`src/rtl/rr_arb_pkg.sv`:
```
// Shared types and the round-robin pick function used by the burst arbiter.
package rr_arb_pkg;

    typedef enum logic {StIdle, StBusy} state_e;

    localparam int unsigned DefaultN        = 4;
    localparam int unsigned DefaultMaxBurst = 8;
    localparam int unsigned MaxN            = 16;
    localparam int unsigned MaxIdW          = 4;

    typedef struct packed {
        logic              found;
        logic [MaxIdW-1:0] idx;
    } pick_t;

    // Scan from ptr upward modulo n; the first unmasked request wins.
    function automatic pick_t rr_pick(input logic [MaxN-1:0]   req,
                                      input logic [MaxIdW-1:0] ptr,
                                      input logic [MaxN-1:0]   mask,
                                      input int unsigned       n);
        pick_t       r;
        int unsigned s;
        r = '0;
        for (int unsigned k = 0; k < MaxN; k++) begin
            s = k + 32'(ptr);
            if (s >= n) s = s - n;
            if (k < n && !r.found && req[s] && !mask[s]) begin
                r.found = 1'b1;
                r.idx   = s[MaxIdW-1:0];
            end
        end
        return r;
    endfunction

endpackage

```
`src/rtl/rr_priority_pick.sv`:
```
// Combinational rotating find-first: highest priority at ptr, lowest at ptr-1 mod N.
module rr_priority_pick
    import rr_arb_pkg::*;
#(
    parameter int unsigned N    = DefaultN,
    parameter int unsigned ID_W = $clog2(N)
) (
    input  logic [N-1:0]    req,
    input  logic [ID_W-1:0] ptr,
    input  logic [N-1:0]    mask,
    output logic            found,
    output logic [ID_W-1:0] idx
);

    pick_t p;

    always_comb begin
        p     = rr_pick(MaxN'(req), MaxIdW'(ptr), MaxN'(mask), N);
        found = p.found;
        idx   = ID_W'(p.idx);
    end

endmodule

```
`src/rtl/rr_burst_arbiter.sv`:
```
// Round-robin burst arbiter: holds a grant for a burst, releases on last beat,
// burst cap or abandon, then rotates priority past the released requester.
module rr_burst_arbiter
    import rr_arb_pkg::*;
#(
    parameter int unsigned N         = DefaultN,
    parameter int unsigned MAX_BURST = DefaultMaxBurst,
    parameter int unsigned BURST_W   = 4,
    parameter int unsigned ID_W      = $clog2(N)
) (
    input  logic               clk,
    input  logic               rst,
    input  logic [N-1:0]       req,
    input  logic [N-1:0]       req_last,
    input  logic               res_ready,
    output logic [N-1:0]       grant,
    output logic               grant_valid,
    output logic [ID_W-1:0]    grant_id,
    output logic [BURST_W-1:0] beat_cnt,
    output logic               burst_done
);

    state_e             state_q, state_d;
    logic [ID_W-1:0]    ptr_q, ptr_d;
    logic [N-1:0]       grant_q, grant_d;
    logic [ID_W-1:0]    id_q, id_d;
    logic [BURST_W-1:0] cnt_q, cnt_d;
    logic               done_q, done_d;

    logic               busy, owner_req, beat, rel_abandon, release_now;
    logic [ID_W-1:0]    ptr_after, pick_ptr, pick_idx;
    logic [N-1:0]       pick_mask;
    logic               pick_found;

    always_comb begin
        busy        = (state_q == StBusy);
        owner_req   = req[id_q];
        beat        = busy && owner_req && res_ready;
        rel_abandon = busy && !owner_req;
        release_now = rel_abandon ||
                      (beat && (req_last[id_q] || cnt_q == BURST_W'(MAX_BURST - 1)));
        ptr_after   = (id_q == ID_W'(N - 1)) ? '0 : id_q + ID_W'(1);
        // While busy the pick is only consumed on release, so it always uses the rotated ptr.
        pick_ptr    = busy ? ptr_after : ptr_q;
        pick_mask   = '0;
        if (rel_abandon) pick_mask[id_q] = 1'b1;
    end

    rr_priority_pick #(
        .N    (N),
        .ID_W (ID_W)
    ) u_pick (
        .req   (req),
        .ptr   (pick_ptr),
        .mask  (pick_mask),
        .found (pick_found),
        .idx   (pick_idx)
    );

    always_comb begin
        state_d = state_q;
        ptr_d   = ptr_q;
        grant_d = grant_q;
        id_d    = id_q;
        cnt_d   = cnt_q;
        done_d  = 1'b0;
        unique case (state_q)
            StIdle: begin
                if (pick_found) begin
                    state_d          = StBusy;
                    grant_d          = '0;
                    grant_d[pick_idx] = 1'b1;
                    id_d             = pick_idx;
                    cnt_d            = '0;
                end
            end
            StBusy: begin
                if (release_now) begin
                    ptr_d  = ptr_after;
                    done_d = 1'b1;
                    cnt_d  = '0;
                    grant_d = '0;
                    if (pick_found) begin
                        grant_d[pick_idx] = 1'b1;
                        id_d              = pick_idx;
                    end else begin
                        state_d = StIdle;
                        id_d    = '0;
                    end
                end else if (beat) begin
                    cnt_d = cnt_q + BURST_W'(1);
                end
            end
            default: state_d = StIdle;
        endcase
    end

    always_ff @(posedge clk) begin
        if (rst) begin
            state_q <= StIdle;
            ptr_q   <= '0;
            grant_q <= '0;
            id_q    <= '0;
            cnt_q   <= '0;
            done_q  <= 1'b0;
        end else begin
            state_q <= state_d;
            ptr_q   <= ptr_d;
            grant_q <= grant_d;
            id_q    <= id_d;
            cnt_q   <= cnt_d;
            done_q  <= done_d;
        end
    end

    assign grant       = grant_q;
    assign grant_valid = |grant_q;
    assign grant_id    = id_q;
    assign beat_cnt    = cnt_q;
    assign burst_done  = done_q;

endmodule

```
`config.mk`:
```
export PLATFORM = asap7
export DESIGN_NAME = rr_burst_arbiter
export DESIGN_NICKNAME = d
export VERILOG_FILES = /design/src/rtl/rr_arb_pkg.sv /design/src/rtl/rr_priority_pick.sv /design/src/rtl/rr_burst_arbiter.sv
export SDC_FILE = /design/constraint.sdc
export NUM_CORES = 1
export LEC_CHECK = 0
export BUFFER_PORTS_ARGS = -buffer_cell BUFx2_ASAP7_75t_R
export CORE_MARGIN = 1
export CORE_UTILIZATION = 30
export CORNER = TC
export CTS_CLUSTER_SIZE = 20
export DETAILED_ROUTE_END_ITERATION = 6
export GPL_TIMING_DRIVEN = 1
export SYNTH_ARGS = -nofsm -noshare
export SYNTH_HDL_FRONTEND = slang
export SYNTH_SLANG_ARGS = --single-unit
```
`constraint.sdc`:
```
# times in ps, capacitances in fF
create_clock -name clk -period 290 [get_ports clk]
set_input_delay 58 -clock clk [delete_from_list [all_inputs] [get_ports clk]]
set_output_delay 58 -clock clk [all_outputs]
set_load 5 [all_outputs]
```
==> results of run 1 <==
==> metal layers <==
| metal | wire, um | share of wire (%) | track usage, % |
|---|---|---|---|
| M7 | 0 | 0 | 0 |
| M3 | 140 | 49 | 9.06 |
| M5 | 12 | 4.2 | 1.79 |
| M4 | 17 | 5.9 | 1.40 |
| M6 | 0 | 0 | 0 |
| M2 | 117 | 41 | 10.6 |
==> how the worst max path moves through the flow <==
| stage | start | endpoint | slack, ps | cells past startpoint |
|---|---|---|---|---|
| after floorplan | grant_id[0] | grant_id[0] | 9 | 7 |
| final | grant_id[1] | grant[3] | 12 | 7 |
| after detailed placement | grant_id[1] | beat_cnt[2] | 8 | 7 |
| after global routing | grant_id[1] | grant[3] | 4 | 7 |
| after global placement | grant_id[1] | grant[0] | 11 | 6 |
| after CTS | grant_id[1] | grant[3] | 7 | 7 |
==> area by class of cell <==
class	instances	area (um2)	area share (%)
multi-input combinational	87	9.35	49.8
sequential	14	4.10	21.8
timing repair buffer	34	2.71	14.4
tap	50	1.46	7.76
inverter	19	0.948	5.05
clock buffer	3	0.219	1.16
==> what timing repair did <==
action                     4_1_cts  5_1_grt
gates resized for setup          0        1
setup endpoints to repair        0        1
setup buffers                    0        0
==> cell families after synthesis <==
group,synth area share [%]
flops,27.1
simple gates,27.7
compound gates,33.3
buf+inv,10.8
xor+xnor,1.07
==> state kept, by name, indices dropped and copies added, names as in the netlist <==
register	flops
burst_done	1
grant	4
ptr_q	2
busy	1
beat_cnt	4
grant_id	2
==> placed cells by master (no fill, tap or decap), drive strengths merged <==
| cell | n |
|---|---|
| XOR2 | 1 |
| OR5 | 1 |
| OA21 | 8 |
| INV | 19 |
| OAI21 | 5 |
| AO21 | 6 |
| AND4 | 2 |
| AOI21 | 5 |
| AOI221 | 1 |
| AOI22 | 1 |
| OA222 | 1 |
| OA31 | 1 |
| AND2 | 11 |
| NAND2 | 12 |
| DFFHQN | 14 |
| AO211 | 1 |
| NOR3 | 1 |
| OR4 | 1 |
| OA211 | 9 |
| NAND3 | 1 |
| AOI211 | 1 |
| OR2 | 4 |
| BUF | 37 |
| AO221 | 2 |
| NOR2 | 8 |
| OR3 | 4 |
==> through the flow <==
step	worst slack [ps]	cell area [um2]	total power [mW]	util (%)	hold slack [ps]
after global routing	3.58	18.8	0.197	39.6	37.7
after floorplan	8.54	15.0	0.146	-	59.0
final	12.2	18.8	0.190	39.6	37.8
after CTS	7.19	18.8	0.191	39.6	38.1
after global placement	10.8	18.5	0.164	39.1	62.9
after detailed placement	8.23	18.5	0.165	39.1	62.7
==> power groups by stage <==
stage               logic, mW  clock network (mW)  registers (mW)
floorplan              0.0755                   0          0.0710
global placement       0.0914                   0          0.0726
detailed placement     0.0919                   0          0.0727
CTS                    0.0922              0.0282          0.0703
global route           0.0957              0.0301          0.0708
finish                 0.0914              0.0279          0.0704
==> critical path: stages, from the launching register on <==
cell and delay (ps):
DFFHQNx2 81, AND2x2 31, AO21x1 24, AO221x2 42, OAI21x1 22, BUFx3 29, NAND2x1 9, OA211x2 35
==> metrics.md, run 1 <==
| Metric | Value |
|---|---|
| Status | finished clean |
| Setup TNS | 0 ps |
| Largest net degree at the start of global routing | 9 |
| Clk Latency, worst-skew pair | 42 ps |
| Crit share post-route | 95.8% |
| Final Skew | 2.80 ps |
| Seq pwr share | 37.1% |
| Synth unique cells | 32 |
| Mapped Avg Cell Area | 0.120 um2 |
| Synth area leader | DFFHQNx1 |
| WHS Path Cells | 2 |
| Tmin final | 278 ps |
| WP data arrival | 315 ps |
| GP Congestion | 0.508 |
| First-pass GRT wire length | 491 um |
| Peak VDD IR | 0.00170 V |
| Die X | 9.08 um |
| CTS tree | done |
| Endpoint type of the worst setup path | flip-flop |
| Number of global-route vias before repair | 1154 |
| Starting Density | 31.8% |
| Mapped Area | 15.0 um2 |
| Clock power share | 14.7% |
| CTS H-tree lvls | 1 |
| CTS buffer count | 3 |
| Max-slew violation count | 0 |
| CTS root buf | BUFx2 |
| Syn_nets | 136 |
| Path category of the worst min-delay check | in2reg |
| Critical Path RT | 328 ps |
| Number of I/O port buffers | 22 |
| Total Die Area | 82.5 um2 |
| Fmax | 3600 MHz |
| Leak Pwr | 15.5 nW |
| Final wirelength | 286 um |
| HP Start | rst |
| Synth warn | 1 |
| Net Sw Frac | 37.3% |
| FP Rows | 25 |
| Internal power | 0.119 mW |
| # IOs | 23 |
| Via density | 5.64 |
| RSZ-0062 raised after global routing | no |
| Hold path endpoint | beat_cnt[2] |
| Fin. Hold Viols | 0 |
| GRT overflow | 0 |
| Top-count cell post-synth | INVx1 |
| NumNets Final | 170 |
| Wire per inst | 1.38 um |
| # DRC | 0 |
| Dpl cells | 204 |
| Clk buf depth | 2 |
| Yosys reg bits | 14 |
| Max Cap Violations | 0 |
| Number of hold buffers added after CTS | 0 |
| Top cells by area, synth | DFFHQNx1 (27%), NAND2x1 (7.0%), OA211x2 (7.0%) |
| Vias after detailed routing | 1168 |
| # fillers | 255 |
| Detailed placement HPWL | 245 um |
| Synth Instances | 125 |
| Slew at the pin closest to its max-slew limit | 58.5 ps |
| Die height | 9.08 um |
| Clock Pin Slew Worst Setup and Hold Paths | 25 ps |
| Initial DRC count | 22 |
| Slew HR | 81.7% |
| Fin cells | 207 |
| Worst Setup Start Kind | flip-flop |
| Drt pass-1 iters | 3 |
| Core box area | 47.4 um2 |
| CTS Sinks | 14 |
| P_sw | 0.0708 mW |
| Layout area overhead | 24.8% |
| Power per cell area | 10100 nW/um2 |
| Worst R2R Path Depth | 7 |
| Top post-synthesis cells by count | INVx1 (17), DFFHQNx1 (14), NAND2x1 (12) |
| R2r setup slk | 12 ps |
| CP Class | reg2reg |
| Layout cell share with drive strength beyond 1 | 49.7% |
| Synth Flop Type | DFFHQNx1 |
| Antenna-violating nets left | 0 |
| Finish-stage setup viols | 0 |
| Tot GR Track Use | 4.71% |
| Crit Reg-Reg Endpoint | grant[3] |
| FFs w/ async S/R, synth | 0% |
| Crit-path max FO | 8 |
| Worst r2r src | grant_id[1] |
| Yosys top cell area share | 27.1% |
| Sequential cell area fraction in the yosys report | 27.1% |
| Diode count | 0 |
| Logic pwr share | 48.2% |
Note: power is estimated with default switching activity, not from simulation.
==> inputs of run 2 (changes only) <==
Settings changed: CORE_MARGIN 1 to unset, GPL_TIMING_DRIVEN 1 to 0, PLACE_DENSITY_LB_ADDON set to 0.15.
==> run 2 against run 1 <==
Net effect: register-to-register slack barely moved; worst setup slack got worse by 1.3 ps; sequential share of layout area barely moved; flip-flop and latch count did not move; critical endpoint unchanged.
==> metrics.md, run 2 (synthesis gave the netlist of run 1 again) <==
| Metric | Value |
|---|---|
| WHS Path Cells | 2 (unchanged) |
| Slew HR | 84.5% (was 81.7%) |
| Final wirelength | 291 um (was 286 um) |
| CP Class | reg2reg (unchanged) |
| R2r setup slk | 11 ps (was 12 ps) |
| Power per cell area | 10600 nW/um2 (was 10100 nW/um2) |
| Tmin final | 279 ps (was 278 ps) |
| Path category of the worst min-delay check | in2reg (unchanged) |
| Vias after detailed routing | 1132 (was 1168) |
| Crit Reg-Reg Endpoint | grant[3] (unchanged) |
| Via density | 5.58 (was 5.64) |
| RSZ-0062 raised after global routing | no (unchanged) |
| Drt pass-1 iters | 2 (was 3) |
| Setup ws final | 10.9 ps (was 12.2 ps) |
| Fin. Hold Viols | 0 (unchanged) |
| Wire per inst | 1.43 um (was 1.38 um) |
| Endpoint type of the worst setup path | flip-flop (unchanged) |
| Setup WS pre-CTS | -10.2 ps (was 8.23 ps) |
| Final Skew | 3.43 ps (was 2.80 ps) |
| CTS tree | done (unchanged) |
| Initial DRC count | 16 (was 22) |
| Core box area | 47.4 um2 (unchanged) |
| HP Start | rst (unchanged) |
| CTS buffer count | 3 (unchanged) |
| Cell Area, Placed | 18.0 um2 (was 18.5 um2) |
| Die X | 9.08 um (unchanged) |
| Max Cap Violations | 0 (unchanged) |
| Number of I/O port buffers | 21 (was 22) |
| Number of hold buffers added after CTS | 0 (unchanged) |
| Clk Latency, worst-skew pair | 44 ps (was 42 ps) |
| CTS Sinks | 14 (unchanged) |
| Status | finished clean (unchanged) |
| Layout cell share with drive strength beyond 1 | 47.7% (was 49.7%) |
| Finish-stage setup viols | 0 (unchanged) |
| First-pass GRT wire length | 473 um (was 491 um) |
| Starting Density | 31.8% (unchanged) |
| Crit share post-route | 96.2% (was 95.8%) |
| Worst R2R Path Depth | 8 (was 7) |
| CTS H-tree lvls | 1 (unchanged) |
| Most frequent cells in the layout | BUFx2 (24), INVx1 (17), DFFHQNx1 (14), NAND2x1 (12), AND2x2 (11) (was BUFx2 (25), INVx1 (17), DFFHQNx1 (13), NAND2x1 (12)) |
| Clock Pin Slew Worst Setup and Hold Paths | 26 ps (was 25 ps) |
| Tot GR Track Use | 4.68% (was 4.71%) |
| Fmax | 3580 MHz (was 3600 MHz) |
| Worst r2r src | grant_id[0] (was grant_id[1]) |
| Max-slew violation count | 0 (unchanged) |
| Crit-path max FO | 7 (was 8) |
| NumNets Final | 165 (was 170) |
| # fillers | 259 (was 255) |
| Critical Path RT | 333 ps (was 328 ps) |
| Hold path endpoint | beat_cnt[2] (unchanged) |
| Slew at the pin closest to its max-slew limit | 49.5 ps (was 58.5 ps) |
| Cell area after layout | 18.7 um2 (was 18.8 um2) |
| GP Congestion | 0.495 (was 0.508) |
| Number of global-route vias before repair | 1075 (was 1154) |
| Diode count | 0 (unchanged) |
| # DRC | 0 (unchanged) |
| Peak VDD IR | 0.00190 V (was 0.00170 V) |
| Clk buf depth | 2 (unchanged) |
| Leak Pwr | 15.6 nW (was 15.5 nW) |
| Die height | 9.08 um (unchanged) |
| Detailed placement HPWL | 239 um (was 245 um) |
| WP data arrival | 322 ps (was 315 ps) |
| CTS root buf | BUFx2 (unchanged) |
| Antenna-violating nets left | 0 (unchanged) |
| Worst Setup Start Kind | flip-flop (unchanged) |
| Layout area overhead | 24.6% (was 24.8%) |
| CTS resizes | 0 (unchanged) |
| GRT overflow | 0 (unchanged) |
| Total Die Area | 82.5 um2 (unchanged) |
| Largest net degree at the start of global routing | 10 (was 9) |
| Most common cell after layout, fill and taps aside | BUFx2 (unchanged) |
| FP Rows | 25 (unchanged) |
| # IOs | 23 (unchanged) |
## run 2: how the worst max path moves through the flow
stage / from / endpoint / slack [ps]
finish: grant_id[0] / grant[3] / 11
floorplan: grant_id[0] / grant_id[0] / 9
global route: grant_id[1] / grant[3] / 4
global placement: req[2] / grant_id[0] / -12
CTS: grant_id[0] / grant[3] / 5
detailed placement: req[2] / grant_id[1] / -10
## run 2: repair_timing
action                     in CTS  in global routing
setup endpoints to repair       2                  3
hold endpoints to repair        0                  0
setup buffers                   2                  1
pin swaps                       1                  2
## run 2: cell type report
class | count | area (um2) | area share [%]
Multi-Input combinational cell | 87 | 9.35 | 49.8
Sequential cell | 14 | 4.08 | 21.8
Timing Repair Buffer | 24 | 1.91 | 10.2
Tap cell | 50 | 1.46 | 7.78
Inverter | 19 | 0.948 | 5.05
Buffer | 5 | 0.671 | 3.58
Clock buffer | 4 | 0.335 | 1.79
## run 2: metal layers
layer / up-vias / GRT usage, % / wire [um]
M1: 484 / - / -
M4: 13 / 2.38 / 28
M3: 43 / 9.06 / 131
M6: 0 / 0 / 0
M7: - / 0 / 0
M2: 592 / 9.92 / 119
M5: 0 / 1.41 / 12
## run 2: worst max-delay path, stage by stage (launching register included)
cell      delay [ps]
DFFHQNx1          64
BUFx12f           24
INVx8              8
OA211x2           43
OR3x2             41
OAI21x1           26
BUFx6f            26
NAND2x1            8
OA211x2           34
## run 2: power breakdown
group          internal, mW  switching [mW]  total, mW
clock network        0.0169          0.0198     0.0367
logic                0.0439          0.0500     0.0940
registers            0.0651         0.00368     0.0688
## run 2: per-stage QoR
step                hold WS [ps]  TNS (ps)  total power, mW  util (%)  std cells
floorplan                   59.0         0            0.146         -        125
global placement            62.4     -26.6            0.162      38.1        196
detailed placement          63.2     -23.0            0.162      38.1        196
CTS                         28.1         0            0.200      39.3        202
global route                27.1         0            0.208      39.6        203
finish                      29.0         0            0.200      39.6        203
==> inputs of run 3 (changes only) <==
Settings changed: SYNTH_HIERARCHICAL set to 1, SYNTH_MINIMUM_KEEP_SIZE set to 0.
==> run 3 against run 2 <==
Net effect: the run now ends with setup timing unresolved; clock skew about the same; total power up 16%; cell count up 20%; worst setup slack worse by 57 ps; global-route usage up 0.64 points; clock power up 2%; via count up 28%; sequential share of layout area down 3.1 points; sequential power up 3.9%; register-to-register slack worse by 57 ps; core utilization up 1.3 points.
==> metrics.md, run 3 <==
| Metric | Value |
|---|---|
| Setup WS pre-CTS | -73.2 ps (was -10.2 ps) |
| Synth Flop Type | DFFHQNx1 (unchanged) |
| Endpoint type of the worst setup path | flip-flop (unchanged) |
| Diode count | 0 (unchanged) |
| GP Congestion | 0.497 (was 0.495) |
| Post-synthesis simple-gate area fraction | 30.9% (was 27.7%) |
| Wire per inst | 1.53 um (was 1.43 um) |
| CTS Sinks | 14 (unchanged) |
| Tmin final | 336 ps (was 279 ps) |
| # DRC | 0 (unchanged) |
| Drt pass-1 iters | 3 (was 2) |
| Clock Pin Slew Worst Setup and Hold Paths | 29 ps (was 26 ps) |
| Crit share post-route | 116% (was 96.2%) |
| Starting Density | 30.4% (was 31.8%) |
| Adder-Cell Fraction of Synth Area | 0% (unchanged) |
| Final wirelength | 373 um (was 291 um) |
| Fmax | 2980 MHz (was 3580 MHz) |
| WP depth | 12 (was 8) |
| Yosys top cell area share | 25.0% (was 27.1%) |
| CTS buffer count | 3 (unchanged) |
| Number of buffers and inverters on the critical path | 4 (was 3) |
| Synth Instances | 145 (was 125) |
| Slowest-stage cell, CP | DFFHQNx1 (unchanged) |
| Most common cell after layout, fill and taps aside | BUFx2 (unchanged) |
| Total Die Area | 87.8 um2 (was 82.5 um2) |
| Slew HR | 82.2% (was 84.5%) |
| Layout area overhead | 34.1% (was 24.6%) |
| CTS tree | done (unchanged) |
| Top cells by area, synth | DFFHQNx1 (25%), INVx1 (6.7%), AND2x2 (5.9%) (was DFFHQNx1 (27%), NAND2x1 (7.0%), OA211x2 (7.0%)) |
| Mapped Area | 16.3 um2 (was 15.0 um2) |
| Final Util | 40.8% (was 39.6%) |
| Top post-synthesis cells by count | INVx1 (25), DFFHQNx1 (14), AND2x2 (11) (was INVx1 (17), DFFHQNx1 (14), NAND2x1 (12)) |
| Number of global-route vias before repair | 1360 (was 1075) |
| Syn_nets | 156 (was 136) |
| NumNets Final | 202 (was 165) |
| Path category of the worst min-delay check | in2reg (unchanged) |
| Antenna-violating nets left | 0 (unchanged) |
| Clk Latency, worst-skew pair | 44 ps (about the same) |
| FFs w/ async S/R, synth | 0% (unchanged) |
| GRT overflow | 0 (unchanged) |
| Main combinational cell family by area after synthesis | simple AND/OR/NAND/NOR gates (was compound AO/OA/AOI/OAI gates) |
| Failing checks | setup timing |
| Status | finished with violations (was finished clean) |
| Fin. Hold Viols | 0 (unchanged) |
| Layout cell share with drive strength beyond 1 | 48.9% (was 47.7%) |
| Detailed placement HPWL | 276 um (was 239 um) |
| CTS root buf | BUFx2 (unchanged) |
| Finish-stage setup viols | 10 (was 0) |
| Yosys reg bits | 14 (unchanged) |
| Power per cell area | 10600 nW/um2 (about the same) |
| # IOs | 23 (unchanged) |
| # fillers | 298 (was 259) |
| Worst path cell trace | BUFx6f > OR2x2 > OR3x1 > INVx1 > INVx1 > AND2x2 > OR4x1 > INVx2 > AND2x4 > AO221x1 > AO32x1 > OA21x2 (was BUFx12f > INVx8 > OA211x2 > OR3x2 > OAI21x1 > BUFx6f > NAND2x1 > OA211x2) |
| CTS H-tree lvls | 1 (unchanged) |
| Max-slew violation count | 0 (unchanged) |
| Slew at the pin closest to its max-slew limit | 57.1 ps (was 49.5 ps) |
| R2r setup slk | -46 ps (was 11 ps) |
| Synth area leader | DFFHQNx1 (unchanged) |
| CP dominant cell by count | INVx1 (was OA211x2) |
| CP Class | reg2reg (unchanged) |
| Most frequent cells in the layout | BUFx2 (27), INVx1 (22), BUFx3 (18), DFFHQNx1 (14), AND2x2 (10) (was BUFx2 (24), INVx1 (17), DFFHQNx1 (14), NAND2x1 (12), AND2x2 (11)) |
| Synth unique cells | 31 (was 32) |
| Worst Setup Start Kind | flip-flop (unchanged) |
| Die height | 9.37 um (was 9.08 um) |
| RSZ-0062 raised after global routing | yes (was no) |
| Via density | 5.95 (was 5.58) |
| Crit Reg-Reg Endpoint | beat_cnt[2] (was grant[3]) |
| Critical Path RT | 325 ps (was 333 ps) |
| Fraction of synthesized cell area in xor and xnor cells | 0.984% (was 1.07%) |
| End of the critical path | beat_cnt[2] (was grant[3]) |
| Die X | 9.37 um (was 9.08 um) |
| Synth warn | 33 (was 1) |
| Vias after detailed routing | 1452 (was 1132) |
| Final Skew | 3.46 ps (was 3.43 ps) |
| FP Rows | 27 (was 25) |
| Initial DRC count | 35 (was 16) |
| Clk buf depth | 2 (unchanged) |
| Crit-path max FO | 5 (was 7) |
| Sequential cell area fraction in the yosys report | 25.0% (was 27.1%) |
| Top-count cell post-synth | INVx1 (unchanged) |
| Slowest stage delay, CP | 56 ps (was 64 ps) |
| Largest net degree at the start of global routing | 11 (was 10) |
| Compound-Gate Fraction of Synth Area | 29.4% (was 33.3%) |
| WP data arrival | 371 ps (was 322 ps) |
| Peak VDD IR | 0.00242 V (was 0.00190 V) |
| Leak Pwr | 19.4 nW (was 15.6 nW) |
| Worst R2R Path Depth | 12 (was 8) |
| Mapped Avg Cell Area | 0.112 um2 (was 0.120 um2) |
| Core box area | 53.5 um2 (was 47.4 um2) |
| Delay-heaviest family, CP | simple AND/OR/NAND/NOR gates (was compound AO/OA/AOI/OAI gates) |
| Worst Setup SP | grant_id[1] (was grant_id[0]) |
| Worst r2r src | grant_id[1] (was grant_id[0]) |
| Number of I/O port buffers | 21 (unchanged) |
| Number of hold buffers added after CTS | 0 (unchanged) |
| Tot GR Track Use | 5.32% (was 4.68%) |
| Setup ws final | -45.9 ps (was 10.9 ps) |
| First-pass GRT wire length | 606 um (was 473 um) |
| Max Cap Violations | 0 (unchanged) |
## run 3: changes by cell type after synthesis, sizes merged, moves of 4 or more
cell | before | now
INV | 19 | 31
AO32 | 0 | 7
OAI21 | 5 | 0
AND3 | 0 | 8
NAND2 | 12 | 5
AOI211 | 1 | 5
AND4 | 2 | 8
OA211 | 9 | 3
## run 3: stage by stage
step                std cells  total power [mW]  hold slack [ps]  area [um2]  setup TNS (ps)
floorplan                 145             0.160             58.9        16.6            -262
global placement          220             0.178             60.9        19.7            -474
detailed placement        220             0.179             61.0        19.7            -492
CTS                       240             0.227             40.0        21.5            -313
global route              244             0.240             40.0        21.9            -413
finish                    244             0.232             39.7        21.9            -327
## run 3: per-layer routing
layer  GRT usage (%)  vias to the layer above  share of wire (%)  wire length (um)
M1                 -                      593                  -                 -
M2              11.1                      784                 41               153
M3              11.2                       59                 50               188
M4              1.83                       16                4.3                16
M5              1.42                        0                3.8                14
M6                 0                        0                  0                 0
M7                 0                        -                  0                 0
## run 3: repair_timing
item	4_1_cts	5_1_grt
cloned	1	0
setup endpoints to repair	10	11
setup buffers	15	4
pin swaps	10	4
gates resized for setup	4	0
## run 3: cell type report
type | instances | area [um2] | share of cell area [%]
flip-flops and latches | 14 | 4.08 | 18.7
well taps | 54 | 1.57 | 7.20
repair buffers | 41 | 3.32 | 15.2
clock buffers | 4 | 0.335 | 1.53
multi-input cells | 93 | 10.1 | 46.3
plain buffers | 7 | 0.875 | 4.00
inverters | 31 | 1.55 | 7.07
## run 3: cells by family after synthesis
family / Yosys count
flip-flops: 14
XOR/XNOR: 1
buffers and inverters: 38
AND/OR/NAND/NOR: 54
AO/OA/AOI/OAI: 38
## run 3: worst min-delay path by stage
stage / from / endpoint / slack (ps) / cells after the start
2_1_floorplan: ptr_q[1] / ptr_q[1] / 59 / 1
3_3_place_gp: ptr_q[1] / ptr_q[1] / 61 / 1
3_5_place_dp: ptr_q[1] / ptr_q[1] / 61 / 1
4_1_cts: rst / grant_id[0] / 40 / 2
5_1_grt: rst / grant_id[0] / 40 / 2
6_report: rst / ptr_q[0] / 40 / 2
## run 3: where the power goes
| part | total [mW] | internal, mW | switching, mW |
|---|---|---|---|
| logic | 0.124 | 0.0605 | 0.0631 |
| registers | 0.0715 | 0.0667 | 0.00479 |
| clock network | 0.0373 | 0.0169 | 0.0203 |
| total | 0.232 | 0.144 | 0.0882 |
